===== src/rtl/uart_pkt_pkg.sv =====
// Shared types for the UART packet parser: FSM states, fetch phase,
// error codes and the default start-of-frame byte.
package uart_pkt_pkg;

  typedef enum logic [2:0] {
    ST_IDLE,
    ST_LEN,
    ST_PAYLOAD,
    ST_CSUM,
    ST_DRAIN
  } state_t;

  // FETCH: may issue a pop; WAIT: popped byte is on in_data
  typedef enum logic {
    PH_FETCH,
    PH_WAIT
  } phase_t;

  localparam logic [1:0] ERR_LEN     = 2'b01;
  localparam logic [1:0] ERR_CSUM    = 2'b10;
  localparam logic [1:0] ERR_TIMEOUT = 2'b11;

  localparam logic [7:0] SOF_DEFAULT = 8'hA5;

  function automatic logic needs_byte(state_t s);
    return s != ST_DRAIN;
  endfunction

endpackage


===== src/rtl/uart_pkt_parser_buf.sv =====
// Payload buffer: MAX_LEN x 8 register array, sync write, comb read.
// Ports: clk, reset_n, i_we/i_waddr/i_wdata write, i_raddr/o_rdata read.
module uart_pkt_parser_buf #(
  parameter int MAX_LEN = 16,
  parameter int AW      = $clog2(MAX_LEN)
) (
  input  logic          clk,
  input  logic          reset_n,
  input  logic          i_we,
  input  logic [AW-1:0] i_waddr,
  input  logic [7:0]    i_wdata,
  input  logic [AW-1:0] i_raddr,
  output logic [7:0]    o_rdata
);

  logic [7:0] r_mem [MAX_LEN];

  always_ff @(posedge clk or negedge reset_n) begin
    if (!reset_n) begin
      r_mem <= '{default: '0};
    end else if (i_we) begin
      r_mem[i_waddr] <= i_wdata;
    end
  end

  assign o_rdata = r_mem[i_raddr];

endmodule


===== src/rtl/uart_pkt_parser.sv =====
// Frames SOF,LEN,payload,CSUM from a UART RX FIFO; releases payload on
// valid/ready after the XOR checksum passes; counts good/bad frames.
// Ports: clk, reset_n; FIFO in_empty/in_rd/in_data; out_valid/ready/
// data/idx/last; frame_ok/frame_err pulses, err_code, frame_cnt, err_cnt.
// Option: UART_PKT_PARSER_TIMEOUT_EN adds an inter-byte gap timeout.
module uart_pkt_parser
  import uart_pkt_pkg::*;
#(
  parameter logic [7:0] SOF            = SOF_DEFAULT,
  parameter int         MAX_LEN        = 16,
  parameter int         TIMEOUT_CYCLES = 65535,
  localparam int        IW             = $clog2(MAX_LEN)
) (
  input  logic          clk,
  input  logic          reset_n,
  input  logic          in_empty,
  output logic          in_rd,
  input  logic [7:0]    in_data,
  output logic          out_valid,
  input  logic          out_ready,
  output logic [7:0]    out_data,
  output logic [IW-1:0] out_idx,
  output logic          out_last,
  output logic          frame_ok,
  output logic          frame_err,
  output logic [1:0]    err_code,
  output logic [7:0]    frame_cnt,
  output logic [7:0]    err_cnt
);

  localparam logic [7:0] MAXL = 8'(MAX_LEN);

  state_t     r_state, w_state_nx;
  phase_t     r_phase;
  logic       r_rd, w_rd_nx;
  logic [7:0] r_len, w_len_nx;
  logic [7:0] r_idx, w_idx_nx;
  logic [7:0] r_acc, w_acc_nx;
  logic       r_ok, w_ok_nx;
  logic       r_err, w_err_nx;
  logic [1:0] r_code, w_code_nx;
  logic [7:0] r_fcnt, r_ecnt;
  logic       w_byte, w_we, w_timeout, w_last;
  logic [7:0] w_rdata;

  assign w_byte = (r_phase == PH_WAIT);
  assign w_last = (r_idx == r_len - 8'd1);

`ifdef UART_PKT_PARSER_TIMEOUT_EN
  logic [15:0] r_gap;
  logic        w_gap_run;

  assign w_gap_run = (r_state == ST_LEN) ||
                     (r_state == ST_PAYLOAD) ||
                     (r_state == ST_CSUM);

  always_ff @(posedge clk or negedge reset_n) begin
    if (!reset_n) begin
      r_gap <= '0;
    end else if (!w_gap_run || w_byte) begin
      r_gap <= '0;
    end else begin
      r_gap <= r_gap + 16'd1;
    end
  end

  assign w_timeout = w_gap_run && (r_gap == 16'(TIMEOUT_CYCLES));
`else
  assign w_timeout = 1'b0;
`endif

  always_ff @(posedge clk or negedge reset_n) begin
    if (!reset_n) begin
      r_state <= ST_IDLE;
    end else begin
      r_state <= w_state_nx;
    end
  end

  always_comb begin
    w_state_nx = r_state;
    w_len_nx   = r_len;
    w_idx_nx   = r_idx;
    w_acc_nx   = r_acc;
    w_ok_nx    = 1'b0;
    w_err_nx   = 1'b0;
    w_code_nx  = r_code;
    w_we       = 1'b0;
    unique case (r_state)
      ST_IDLE: begin
        if (w_byte && in_data == SOF) w_state_nx = ST_LEN;
      end
      ST_LEN: begin
        if (w_byte) begin
          w_len_nx = in_data;
          if (in_data > MAXL) begin
            w_err_nx   = 1'b1;
            w_code_nx  = ERR_LEN;
            w_state_nx = ST_IDLE;
          end else if (in_data == 8'd0) begin
            w_acc_nx   = 8'd0;
            w_state_nx = ST_CSUM;
          end else begin
            w_acc_nx   = in_data;
            w_idx_nx   = 8'd0;
            w_state_nx = ST_PAYLOAD;
          end
        end
      end
      ST_PAYLOAD: begin
        if (w_byte) begin
          w_we     = 1'b1;
          w_acc_nx = r_acc ^ in_data;
          if (w_last) w_state_nx = ST_CSUM;
          else        w_idx_nx   = r_idx + 8'd1;
        end
      end
      ST_CSUM: begin
        if (w_byte) begin
          w_idx_nx = 8'd0;
          if (in_data != r_acc) begin
            w_err_nx   = 1'b1;
            w_code_nx  = ERR_CSUM;
            w_state_nx = ST_IDLE;
          end else if (r_len == 8'd0) begin
            w_ok_nx    = 1'b1;
            w_state_nx = ST_IDLE;
          end else begin
            w_state_nx = ST_DRAIN;
          end
        end
      end
      ST_DRAIN: begin
        if (out_ready) begin
          if (w_last) begin
            w_ok_nx    = 1'b1;
            w_idx_nx   = 8'd0;
            w_state_nx = ST_IDLE;
          end else begin
            w_idx_nx = r_idx + 8'd1;
          end
        end
      end
      default: w_state_nx = ST_IDLE;
    endcase
`ifdef UART_PKT_PARSER_TIMEOUT_EN
    if (w_timeout) begin
      w_err_nx   = 1'b1;
      w_code_nx  = ERR_TIMEOUT;
      w_idx_nx   = 8'd0;
      w_state_nx = ST_IDLE;
    end
`endif
    // Decide the pop from the next state so a CSUM byte
    // never triggers a stray pop on the way into DRAIN.
    w_rd_nx = needs_byte(w_state_nx) && !in_empty && !r_rd;
  end

  always_ff @(posedge clk or negedge reset_n) begin
    if (!reset_n) begin
      r_phase <= PH_FETCH;
      r_rd    <= 1'b0;
      r_len   <= '0;
      r_idx   <= '0;
      r_acc   <= '0;
      r_ok    <= 1'b0;
      r_err   <= 1'b0;
      r_code  <= '0;
      r_fcnt  <= '0;
      r_ecnt  <= '0;
    end else begin
      r_phase <= r_rd ? PH_WAIT : PH_FETCH;
      r_rd    <= w_rd_nx;
      r_len   <= w_len_nx;
      r_idx   <= w_idx_nx;
      r_acc   <= w_acc_nx;
      r_ok    <= w_ok_nx;
      r_err   <= w_err_nx;
      r_code  <= w_code_nx;
      if (w_ok_nx)  r_fcnt <= r_fcnt + 8'd1;
      if (w_err_nx) r_ecnt <= r_ecnt + 8'd1;
    end
  end

  uart_pkt_parser_buf #(
    .MAX_LEN (MAX_LEN),
    .AW      (IW)
  ) u_buf (
    .clk     (clk),
    .reset_n (reset_n),
    .i_we    (w_we),
    .i_waddr (r_idx[IW-1:0]),
    .i_wdata (in_data),
    .i_raddr (r_idx[IW-1:0]),
    .o_rdata (w_rdata)
  );

  assign in_rd     = r_rd;
  assign out_valid = (r_state == ST_DRAIN);
  assign out_data  = out_valid ? w_rdata : 8'd0;
  assign out_idx   = out_valid ? r_idx[IW-1:0] : '0;
  assign out_last  = out_valid && w_last;
  assign frame_ok  = r_ok;
  assign frame_err = r_err;
  assign err_code  = r_code;
  assign frame_cnt = r_fcnt;
  assign err_cnt   = r_ecnt;

endmodule


===== config.mk =====
export PLATFORM = ihp-sg13g2
export DESIGN_NAME = uart_pkt_parser
export DESIGN_NICKNAME = d
export VERILOG_FILES = /design/src/rtl/uart_pkt_pkg.sv /design/src/rtl/uart_pkt_parser_buf.sv /design/src/rtl/uart_pkt_parser.sv
export SDC_FILE = /design/constraint.sdc
export NUM_CORES = 1
export LEC_CHECK = 0
export ABC_AREA = 1
export ABC_CLOCK_PERIOD_IN_PS = 2780
export BUFFER_PORTS_ARGS = -buffer_cell sg13g2_buf_2
export CORE_ASPECT_RATIO = 0.75
export CORE_MARGIN = 20
export CORE_UTILIZATION = 40
export CTS_CLUSTER_SIZE = 6
export DETAILED_ROUTE_END_ITERATION = 16
export PLACE_DENSITY_LB_ADDON = 0.15
export SLEW_MARGIN = 10
export SYNTH_ARGS = -nofsm -noshare
export SYNTH_HDL_FRONTEND = slang
export SYNTH_HIERARCHICAL = 1
export SYNTH_SLANG_ARGS = --single-unit

===== constraint.sdc =====
create_clock -name clk -period 2.78 [get_ports clk]
set_input_delay 0.278 -clock clk [delete_from_list [all_inputs] [get_ports clk]]
set_output_delay 0.278 -clock clk [all_outputs]
set_load 0.01 [all_outputs]

Yosys cells after proc, flatten, opt, wreduce, memory -nomap -nowiden
Cells that the tools add are included.

word-level totals
  register bits after elaboration = 177
  latch bits = 0
  bits in writable memories = 0
  memory bits (read-only) = 0
  input bits = 12
  output and inout port bits = 35
  word-level logic and storage cells = 123
  memories kept = 0

operators by class
  add/subtract/negate cells = 4
  multiply operators = 0
  divide/modulo/power cells = 0
  magnitude comparators = 3
  equal/unequal tests = 17
  shift-type cells = 0
  mux-type cells = 53
  bitwise gates (word level) = 2
  reductions and logical operators = 17

operators with widths
  cell                                                           number
  bitwise mux 128 bit                                            1
  2-to-1 mux 8 bit                                               16
  binary-select mux 8 bit (select 4 bit)                         1
  demux 8 bit (select 4 bit)                                     1
  case mux 8 bit (4 select lines)                                1
  2-to-1 mux 3 bit                                               9
  adder 8 x 1 -> 8 bit, second input constant                    3
  zero test 8 bit                                                2
  inequality test 2 bit, second input constant                   8
  case mux 8 bit (2 select lines)                                1
  case mux 3 bit (5 select lines)                                1
  2-to-1 mux 1 bit                                               13
  2-to-1 mux 2 bit                                               5
  == test 8 bit                                                  1
  == test 8 bit, second input constant                           1
  greater-than comparator 8 x 5 -> 1 bit, second input constant  1
  inequality test 8 bit                                          1
  AND reduction 8 bit                                            1
  subtractor 8 x 1 -> 8 bit, second input constant               1
  XOR 8 bit                                                      1
  == test 3 x 2 -> 1 bit, second input constant                  2
  >= comparator 5 bit, second input constant                     1
  logical AND 1 bit                                              5
  < comparator 5 x 1 -> 1 bit, second input constant             1
  15 further kinds                                               18

Longest topological paths before layout
Gate-level depths: netlist of the first run.

  depth in word-level cells = 8
  gate-level depth with buffers = 16
  mapped depth without buffers = 16

Cells and area by module
The synthesis of the first run kept the hierarchy.

by module, submodules not included
  module               times used  cells each  area an instance (um^2)
  uart_pkt_parser_buf  1           771         11744.6
  uart_pkt_parser      1           349         5033.1

Worst setup path before layout of the first run
Ideal clock, no wire load.

  path type = flip-flop to flip-flop
  start = register r_state[1]
  end = register u_buf/r_mem[77] (netlist bit)
  library setup time = 0.126 ns
  arrival = 1.268 ns
  data required time = 2.654 ns
  setup slack = 1.386 ns
  stages on the path, launching flop included = 11
  path buffers = 2
  clock period less this slack = 1.394 ns
  path through = dfrbpq_1 -> inv_1 -> nor2_1 -> nand2_1 -> nor2_1 -> nand3_1 -> nor2b_1 -> buf_4 -> buf_8 -> nand2_1 -> o21ai_1

on the way
  word-level cells in the longest chain between the ends = 2

ends and longest elaborated chain
  element                         RTL line                   RTL
  start: declaration              uart_pkt_parser.sv:33      state_t r_state, w_state_nx;
  start signal: assignment        uart_pkt_parser.sv:76      r_state <= w_state_nx;
  == test 3 x 2 -> 1 bit          uart_pkt_parser.sv:89      unique case (r_state)
  2-to-1 mux 1 bit                uart_pkt_parser.sv:89
  named net w_we                  uart_pkt_parser.sv:43      logic w_byte, w_we, w_timeout, w_last;
  end signal: indexed assignment  uart_pkt_parser_buf.sv:22  r_mem[i_waddr] <= i_wdata;
  end: declaration                uart_pkt_parser_buf.sv:16  logic [7:0] r_mem [MAX_LEN];

The timed path passes the listed nets, and every way through them passes these cells.
A chain may end at the register's enable or synchronous reset.

Final worst setup path of the first run
  start = register r_idx[2]
  end = output out_data[2]

on the way
  word-level cells in the longest chain between the ends = 5

ends and longest elaborated chain
  element                                               RTL line                   RTL
  start: declaration                                    uart_pkt_parser.sv:37      logic [7:0] r_idx, w_idx_nx;
  start signal: assignment                              uart_pkt_parser.sv:175     r_idx <= w_idx_nx;
  inverter 4 -> 5 bit (implied by the code)             uart_pkt_parser_buf.sv:26  assign o_rdata = r_mem[i_raddr];
  binary-select mux 8 bit (select 4 bit)                uart_pkt_parser_buf.sv:26
  2-to-1 mux 8 bit (implied by the code) (2 in series)  uart_pkt_parser_buf.sv:26
  named net w_rdata[2]                                  uart_pkt_parser.sv:44      logic [7:0] w_rdata;
  2-to-1 mux 8 bit                                      uart_pkt_parser.sv:200     assign out_data = out_valid ? w_rdata : 8'd0;
  end: declaration                                      uart_pkt_parser.sv:21      output logic [7:0] out_data,

The timed path passes the listed nets, and every way through them passes these cells. The select of a mux whose other input is x is not followed.

==> flow_summary.ini, run 1 <==
[placement]
dp_hpwl_um = 26900
gp_congestion = 0.471
dpl_cell_area_um2 = 17400
portBuffers = 46
dpl.cell_count = 1228

[timing]
worstMarginPinSlew_ps = 454
finClkSkew_ps = 4.67
drv_fanout = 1
fmax_mhz = 432
max_slew_margin_pct = 81.9
slew_violations = 0
final.period_utilization_pct = 83.2
tns_ps = 0
fin_crit_ps = 2310
rsz0062_at_grt = no
hold_slack_ps = 167
finalSetupViolCount = 0
hold_viol = 0

[floorplan]
die_y_um = 217
rows = 46
tap_cells = 0
io_pins = 47
initial_core_util_pct = 40.9
fp.dieArea_um2 = 60100
core_um2 = 41100
fp.dieW_um = 276

[global_routing]
grt_pass1_vias = 8166
grt_pass1_wl_um = 54700
grt_use_total_pct = 7.77
antenna_found_initial = 0
grt_overflow = 0
grt_start_max_net_pins = 17

[critical_path]
cp.required_ps = 2500
crit_fanout = 8
cp_top_family = buffers and inverters
slowest_stage = dfrbpq_1
startpoint = r_idx[2]
reg2reg_from = r_len[1]
crit_path_start_kind = register
slowest_delay_ps = 270
crit_top_cell = buf_1
critical_path_arrival_ps = 2040
path_class = register to output port
cp_num_buf_inv = 5
cp-end-kind = output port
path_cells = buf_1, buf_1, buf_1, buf_1, nand2_1, nand3_1, nand3_1, nand3_1, nand2_1, nor2b_1, buf_2

[clocking]
clock_tree.root_cell = buf_8
clockBufferDepth = 3
path_clk_slew_ps = 30
clk_latency_ps = 370
cts_setup_buffers = 0
numClockSinks = 177
cts_buffers = 49
htreeDepth = 5
cts_tree = built

[cells_and_area]
drive_above_1_share_pct = 10.6
fillers = 2546
area_growth_pct = 13.2
fin_cells = 1293
finalNetCount = 1292
fin_area_um2 = 19000
antenna_cells = 0

[detailed_routing]
wl_metal4_um = 262
dr.first_iter.drc_count = 347
wirelength_um = 35600
drt_pre_antenna_iters = 4
metal2_length_um = 17100
ant_nets = 0
post_drt_wl_per_cell_um = 27.5
dr_wl_metal3_um = 18200
vias_per_cell = 6.08
drc = 0
vias = 7855

[synthesis]
yosysWarnings = 4
synthCells = 1120
synth_nets = 1132
avgSynthCellArea_um2 = 15.0
ys_seq_area_share_pct = 51.7
synth_cell_types = 29
synth_area_um2 = 16800
yosys_register_bits = 177

[status]
violations = max-fanout violations
status = finished with violations

[run]
drv_cap = 0

[power_and_ir_drop]
p_per_area_nw_per_um2 = 322
power_uw = 6120
p_leak_uw = 1.48
ir_worst_vdd_v = 0.00704

[hold_path]
min_from = in_data[2]
hold_path_class = input port to register
[synthesized netlist by cell type]
library cell | instances | area, um2
nand2_1 | 297 | 2160
nand4_1 | 7 | 76.2
a22oi_1 | 1 | 10.8
inv_1 | 82 | 446
nand3b_1 | 8 | 102
xnor2_1 | 17 | 247
nor2_2 | 9 | 98.0
o21ai_1 | 134 | 1220
inv_4 | 3 | 32.7
mux2_1 | 1 | 18.1
nor3_2 | 2 | 32.7
nand2_2 | 18 | 196
nand2b_1 | 52 | 472
xor2_1 | 17 | 247
nor3_1 | 5 | 45.4
nand2b_2 | 2 | 29.0
buf_4 | 20 | 290
nand3_1 | 108 | 980
buf_2 | 15 | 136
dfrbpq_1 | 177 | 8670
nor4_1 | 4 | 43.5
a21oi_2 | 3 | 43.5
buf_8 | 5 | 118
nor2_1 | 56 | 406
nor2b_1 | 17 | 154
buf_1 | 18 | 131
a21oi_1 | 39 | 354
and3_1 | 1 | 12.7
inv_2 | 2 | 14.5
[logic make-up after synthesis]
| group | share of synthesized area [%] |
|---|---|
| XOR/XNOR | 2.94 |
| flip-flops | 51.7 |
| multiplexers | 0.108 |
| AND/OR/NAND/NOR | 28.6 |
| buffers and inverters | 6.96 |
| AO/OA/AOI/OAI | 9.68 |
[tightest hold or removal path: stages]
cell and delay (ps):
buf_2 120, nand2_1 60, o21ai_1 40
[metal layers]
metal / part of all wire (%) / vias to the layer above / track usage (%)
Metal5: 0.079 / - / 0
Metal4: 0.74 / 2 / 0
Metal3: 51 / 83 / 14.5
Metal2: 48 / 3679 / 16.8
Metal1: - / 4091 / -
[cells in the final DEF (no fill, tap or decap), drive strengths merged, types with 42 or more instances in the layout]
cell      n
o21ai   134
inv     102
nand2b   54
a21oi    42
buf     215
nand2   315
nand3   108
nor2     65
dfrbpq  177
[state kept, by name, indices dropped and copies added, names as in the netlist]
register and count:
err_code 2, r_acc 8, r_state 3, r_idx 8, frame_ok 1, frame_cnt 8
r_len 8, err_cnt 8, frame_err 1, u_buf/r_mem 128, r_phase 1, in_rd 1
[area by class of cell]
cell class	instances	area [um2]	area share [%]
repair buffers	167	1310	6.90
clock inverters	15	81.6	0.430
flip-flops and latches	177	8670	45.6
multi-input cells	798	6940	36.5
clock buffers	49	1500	7.92
inverters	87	494	2.60
[per-stage QoR]
| stage | util, % | setup slack (ps) |
|---|---|---|
| after global routing | 46.3 | 269 |
| after global placement | 42.4 | 794 |
| after CTS | 46.3 | 434 |
| final | 46.3 | 467 |
| after floorplan | - | 1390 |
| after detailed placement | 42.4 | 809 |
[worst paths after layout]
path,endpoint,slack [ps],depth (start not counted)
max,out_data[2],470,11
min,u_buf/r_mem[74],170,3
max reg2reg,frame_cnt[0],780,13
min reg2reg,r_phase,230,0
max in group asynchronous,u_buf/r_mem[71],1880,4
min in group asynchronous,u_buf/r_mem[13],300,2
[power by group]
group / switching (uW) / internal [uW]
clock: 842 / 1720
combinational: 221 / 102
sequential: 20.4 / 3210
total: 1080 / 5030
[timing repair]
item | 4_1_cts | 5_1_grt
gates resized for setup | 0 | 0
endpoints found under the hold margin | 1 | 0
hold buffers | 1 | 0
endpoints found under the setup margin | 0 | 0
No activity file was read; power rests on OpenSTA's default activity.
==> run 2: changes to the inputs <==
- ABC_CLOCK_PERIOD_IN_PS: 2780 -> 2200
- clock period: 2.78 -> 2.2 ns (I/O delays scaled with it)
==> run 2 against run 1 <==
The flow still finishes with violations (max-fanout violations). Clock power is 26% higher. Register-to-register slack worse by 360 ps. Cell area is 0.61% higher. Via count fell by 0.83%. Non-clock buffer count increased by 9. Final cell count up 0.70%. Sequential power is 26% higher. Die area unchanged.
==> flow_summary.ini, run 2 (synthesis gave the netlist of run 1 again) <==
[clocking]
htreeDepth = 5
cts_tree = built
cts_buffers = 49
clock_tree.root_cell = buf_8
numClockSinks = 177
path_clk_slew_ps = 30
clk_latency_ps = 370
clockBufferDepth = 3

[global_routing]
grt_overflow = 0
grt_use_total_pct = 7.71
antenna_found_initial = 0
grt_pass1_vias = 8145
grt_start_max_net_pins = 17
grt_pass1_wl_um = 54300

[floorplan]
tap_cells = 0
fp.dieArea_um2 = 60100
fp.dieW_um = 276
rows = 46
initial_core_util_pct = 40.9
io_pins = 47
die_y_um = 217
core_um2 = 41100

[critical_path]
cp_num_buf_inv = 4
slowest_stage = dfrbpq_1
startpoint = r_idx[2]
cp.required_ps = 1980
path_class = register to output port
reg2reg_from = r_len[1]
crit_fanout = 8
path_cells = buf_2, buf_1, buf_1, nand2_1, nand3_1, nand3_1, nand2_1, nand2_1, nand2_1, nor2b_1, buf_2
crit_path_start_kind = register
cp_top_family = buffers and inverters
endpoint = out_data[4]
r2r_cells = 15
slowest_delay_ps = 240
critical_path_arrival_ps = 1810
cp-end-kind = output port
worstReg2RegEnd = r_idx[1]
r2r_slack_ps = 420
cp_num_cells = 11
crit_top_cell = nand2_1

[status]
status = finished with violations
violations = max-fanout violations

[timing]
fmax_mhz = 493
tns_ps = 0
hold_viol = 0
fin_crit_ps = 2030
final.period_utilization_pct = 92.3
drv_fanout = 1
rsz0062_at_grt = no
finClkSkew_ps = 5.70
max_slew_margin_pct = 87.5
worstMarginPinSlew_ps = 315
slew_violations = 0
finalSetupViolCount = 0

[cells_and_area]
finalNetCount = 1301
antenna_cells = 0
drive_above_1_share_pct = 11.6
layout_common_cells = 297 x nand2_1, 177 x dfrbpq_1, 134 x o21ai_1, 112 x buf_1, 108 x nand3_1
regMostFlops = u_buf/r_mem
area_growth_pct = 13.9
largest_register_ffs = 128
post-route-util_pct = 46.5
final_common_cell = nand2_1

[detailed_routing]
vias_per_cell = 5.98
vias = 7790
dr_wl_metal3_um = 18100
wl_metal4_um = 490
wirelength_um = 35300
post_drt_wl_per_cell_um = 27.1
ant_nets = 0
metal2_length_um = 16700
drc = 0
drt_pre_antenna_iters = 4
dr.first_iter.drc_count = 288

[run]
drv_cap = 0

[power_and_ir_drop]
p_leak_uw = 1.47
power_uw = 7730
ir_worst_vdd_v = 0.00718
p_per_area_nw_per_um2 = 405

[placement]
portBuffers = 46
gp_congestion = 0.472
dp_hpwl_um = 26500

[hold_path]
hold_path_class = input port to register
==> run 2: worst min path at each step <==
stage                     startpoint  endpoint  slack [ps]  cells past startpoint
after floorplan                in_rd   r_phase         230                      0
after global placement         in_rd   r_phase         220                      0
after detailed placement       in_rd   r_phase         210                      0
after CTS                 in_data[0]  r_len[0]          70                      3
after global routing      in_data[0]  r_len[0]          80                      3
final                     in_data[0]  r_len[0]          90                      3
==> run 2: worst reg2reg max path, stage by stage (launching register included) <==
cell	delay, ps
dfrbpq_1	220
nor2_2	100
nand4_1	190
nor2_2	120
inv_1	80
nand2_1	60
nand2_1	50
nand2_1	40
nand2_1	50
nor2_1	130
nand2_1	160
nand2_2	70
buf_1	170
a21oi_1	110
nand2_1	60
nand2_1	70
==> run 2: repair_timing <==
action	4_1_cts	5_1_grt
setup buffers	0	0
endpoints found under the hold margin	1	0
resized for setup	0	3
setup endpoints to repair	0	5
hold buffers	1	0
==> run 2: metal layers <==
layer | vias up | part of all wire, % | track usage (%)
Metal1 | 4105 | - | -
Metal3 | 75 | 51 | 14.6
Metal4 | 2 | 1.4 | 0
Metal5 | - | 0.025 | 0
Metal2 | 3608 | 47 | 16.4
==> run 2: cell type report <==
class	instances	area, um2
multi-input cells	798	6940
fillers	2532	21900
flip-flops and latches	177	8670
inverters	87	494
repair buffers	176	1430
clock inverters	15	81.6
clock buffers	49	1500
==> run 2: power by group <==
group	internal (uW)	switching [uW]	total [uW]
Clock	2180	1060	3240
Combinational	133	281	414
Sequential	4050	24.1	4080
==> run 2: per-stage QoR <==
stage	hold slack, ps	instances	setup slack, ps	area [um2]
floorplan	227	1120	806	16800
global placement	218	1237	446	17500
detailed placement	214	1237	475	17500
CTS	70.5	1302	59.3	19100
global route	77.0	1302	3.35	19100
finish	92.2	1302	170	19100
==> run 3: changes to the inputs <==
- ABC_AREA: 1 -> default
==> run 3 against run 2 <==
The run still ends with max-fanout violations unresolved. Clock skew is 2.9 ps higher. Critical path depth shrank 3. Final cell count is 36% lower. Die area fell by 3.8%. Sequential share of layout area grew 2.6 points. Critical path type unchanged. Critical endpoint is now out_data[6]. Largest power group unchanged.
==> flow_summary.ini, run 3 <==
[synthesis]
synth_cell_types = 37
yosysTopAreaCell = dfrbpq_1
ys_seq_area_share_pct = 54.1
yosysMostFrequentCell = dfrbpq_1
synthTopCellsByArea = dfrbpq_1 54%, mux2_1 13%, mux4_1 7.6%, mux2_2 3.0%, buf_8 1.9%
synthTopCellsByCount = 177 x dfrbpq_1, 113 x mux2_1, 32 x mux4_1
synthCells = 685
yosysWarnings = 4
avgSynthCellArea_um2 = 23.4
yosysTopAreaCellShare_pct = 54.1
synth_area_um2 = 16000
synth-main-ff-cell = dfrbpq_1
synth_nets = 697
yosys_register_bits = 177

[critical_path]
slowest_delay_ps = 310
cp_num_buf_inv = 4
path_cells = buf_4, buf_2, buf_1, mux4_1, a22oi_1, nand2_1, and2_1, buf_2
path_class = register to output port
cp-end-kind = output port
startpoint = r_idx[2]
crit_path_start_kind = register
crit_top_cell = buf_2
cp_top_family = buffers and inverters
critical_path_arrival_ps = 1830
slowest_stage = mux4_1
reg2reg_from = r_state[2]
cp.required_ps = 1980
crit_fanout = 8

[clocking]
cts_setup_buffers = 0
path_clk_slew_ps = 30
numClockSinks = 177
clock_tree.root_cell = buf_8
clk_latency_ps = 380
cts_buffers = 49
clockBufferDepth = 3
cts_tree = built
htreeDepth = 5

[timing]
finalSetupViolCount = 0
rsz0062_at_grt = no
final.period_utilization_pct = 93.2
drv_fanout = 1
slew_violations = 0
worstMarginPinSlew_ps = 450
max_slew_margin_pct = 82.0
tns_ps = 0
finClkSkew_ps = 8.57
fmax_mhz = 488
fin_crit_ps = 2050
hold_viol = 0

[detailed_routing]
ant_nets = 0
wirelength_um = 29700
vias_per_cell = 6.79
dr.first_iter.drc_count = 221
vias = 5690
drc = 0
drt_pre_antenna_iters = 4
post_drt_wl_per_cell_um = 35.4

[cells_and_area]
final_common_cell = dfrbpq_1
largest_register_ffs = 128
layout_common_cells = 177 x dfrbpq_1, 113 x mux2_1, 87 x buf_1, 51 x buf_2, 40 x inv_1
finalNetCount = 837
area_growth_pct = 12.8
regMostFlops = u_buf/r_mem
post-route-util_pct = 46.0
antenna_cells = 0
drive_above_1_share_pct = 16.6

[global_routing]
grt_use_total_pct = 6.89
antenna_found_initial = 0
grt_start_max_net_pins = 17
grt_pass1_wl_um = 45900
grt_overflow = 0
grt_pass1_vias = 6384

[floorplan]
initial_core_util_pct = 40.8
io_pins = 47
core_um2 = 39300
fp.dieArea_um2 = 57800
rows = 45
fp.dieW_um = 271
tap_cells = 0
die_y_um = 213

[placement]
gp_congestion = 0.470
dp_hpwl_um = 22000
portBuffers = 46

[power_and_ir_drop]
ir_worst_vdd_v = 0.00457
p_per_area_nw_per_um2 = 446
p_leak_uw = 1.44

[hold_path]
min_from = in_data[6]
hold_path_class = input port to register

[status]
status = finished with violations
violations = max-fanout violations

[run]
drv_cap = 0
[run 3: changes by cell type in the layout (fill, tap and decap cells not counted), moves of 22 or more]
| cell | previous run | this run |
|---|---|---|
| nand2_1 | 297 | 25 |
| nor2_1 | 56 | 27 |
| mux2_2 | 0 | 24 |
| buf_1 | 112 | 87 |
| and2_1 | 0 | 22 |
| mux2_1 | 1 | 113 |
| nand3_1 | 108 | 8 |
| mux4_1 | 0 | 32 |
| o21ai_1 | 134 | 10 |
| inv_1 | 97 | 40 |
| nand2b_1 | 52 | 8 |
[run 3: report_power, final]
| group | switching [uW] | total (uW) | internal [uW] |
|---|---|---|---|
| Sequential | 22.0 | 4390 | 4370 |
| Clock | 1070 | 3240 | 2180 |
| Combinational | 197 | 417 | 220 |
[run 3: timing repair]
action	4_1_cts	5_1_grt
hold buffers	1	0
hold endpoints to repair	1	0
gates resized for setup	0	4
endpoints found under the setup margin	0	8
[run 3: path summary, 6_finish.rpt]
| path | end | slack, ps | cells after the start |
|---|---|---|---|
| worst min register to register | r_phase | 220 | 0 |
| min in group asynchronous | frame_cnt[2] | 120 | 1 |
| max in group asynchronous | u_buf/r_mem[28] | 1370 | 4 |
| worst max-delay path | out_data[6] | 150 | 8 |
| worst min-delay path | r_acc[6] | 60 | 3 |
| worst max register to register | u_buf/r_mem[114] | 370 | 7 |
[run 3: layout make-up]
type	instances	area [um2]
Sequential cell	177	8670
Timing Repair Buffer	141	1140
Clock buffer	49	1500
Multi-Input combinational cell	430	6540
Inverter	26	143
Clock inverter	15	81.6
Fill cell	2202	21200
[run 3: cells by family (layout without fill, tap and decap cells)]
kind of cell	count (synthesis)	count (layout)	synth area share [%]
and+or+nand+nor	159	159	9.70
DFF	177	177	54.1
muxes	169	169	23.4
AOI/OAI and AO/OA	71	71	4.89
buffers and inverters	78	231	5.08
xor gates and xnor gates	31	31	2.81
[run 3: worst reg2reg max path, stage by stage, from the launching register on]
cell and delay, ps:
dfrbpq_1 220, nor2b_1 130, nand2_1 180, nor2_1 290
nand3b_1 260, nor3_2 110, buf_1 290, mux2_1 230
[run 3: metal layers]
| metal | GRT usage [%] | part of all wire, % | wire length (um) |
|---|---|---|---|
| Metal2 | 15.6 | 50 | 14900 |
| Metal3 | 12.2 | 49 | 14600 |
| Metal4 | 0 | 0.79 | 234 |
| Metal5 | 0 | 0.054 | 16 |
[run 3: through the flow]
| step | hold WS (ps) | worst slack, ps | instances | power [uW] | area, um2 |
|---|---|---|---|---|---|
| after global routing | 36.1 | 0.375 | 838 | 8260 | 18100 |
| after detailed placement | 213 | 348 | 773 | 4850 | 16500 |
| after CTS | 29.3 | 44.2 | 838 | 8090 | 18100 |
| after floorplan | 227 | 640 | 685 | 4730 | 16000 |
| after global placement | 211 | 407 | 773 | 4840 | 16500 |
| final | 60.7 | 149 | 838 | 8060 | 18100 |
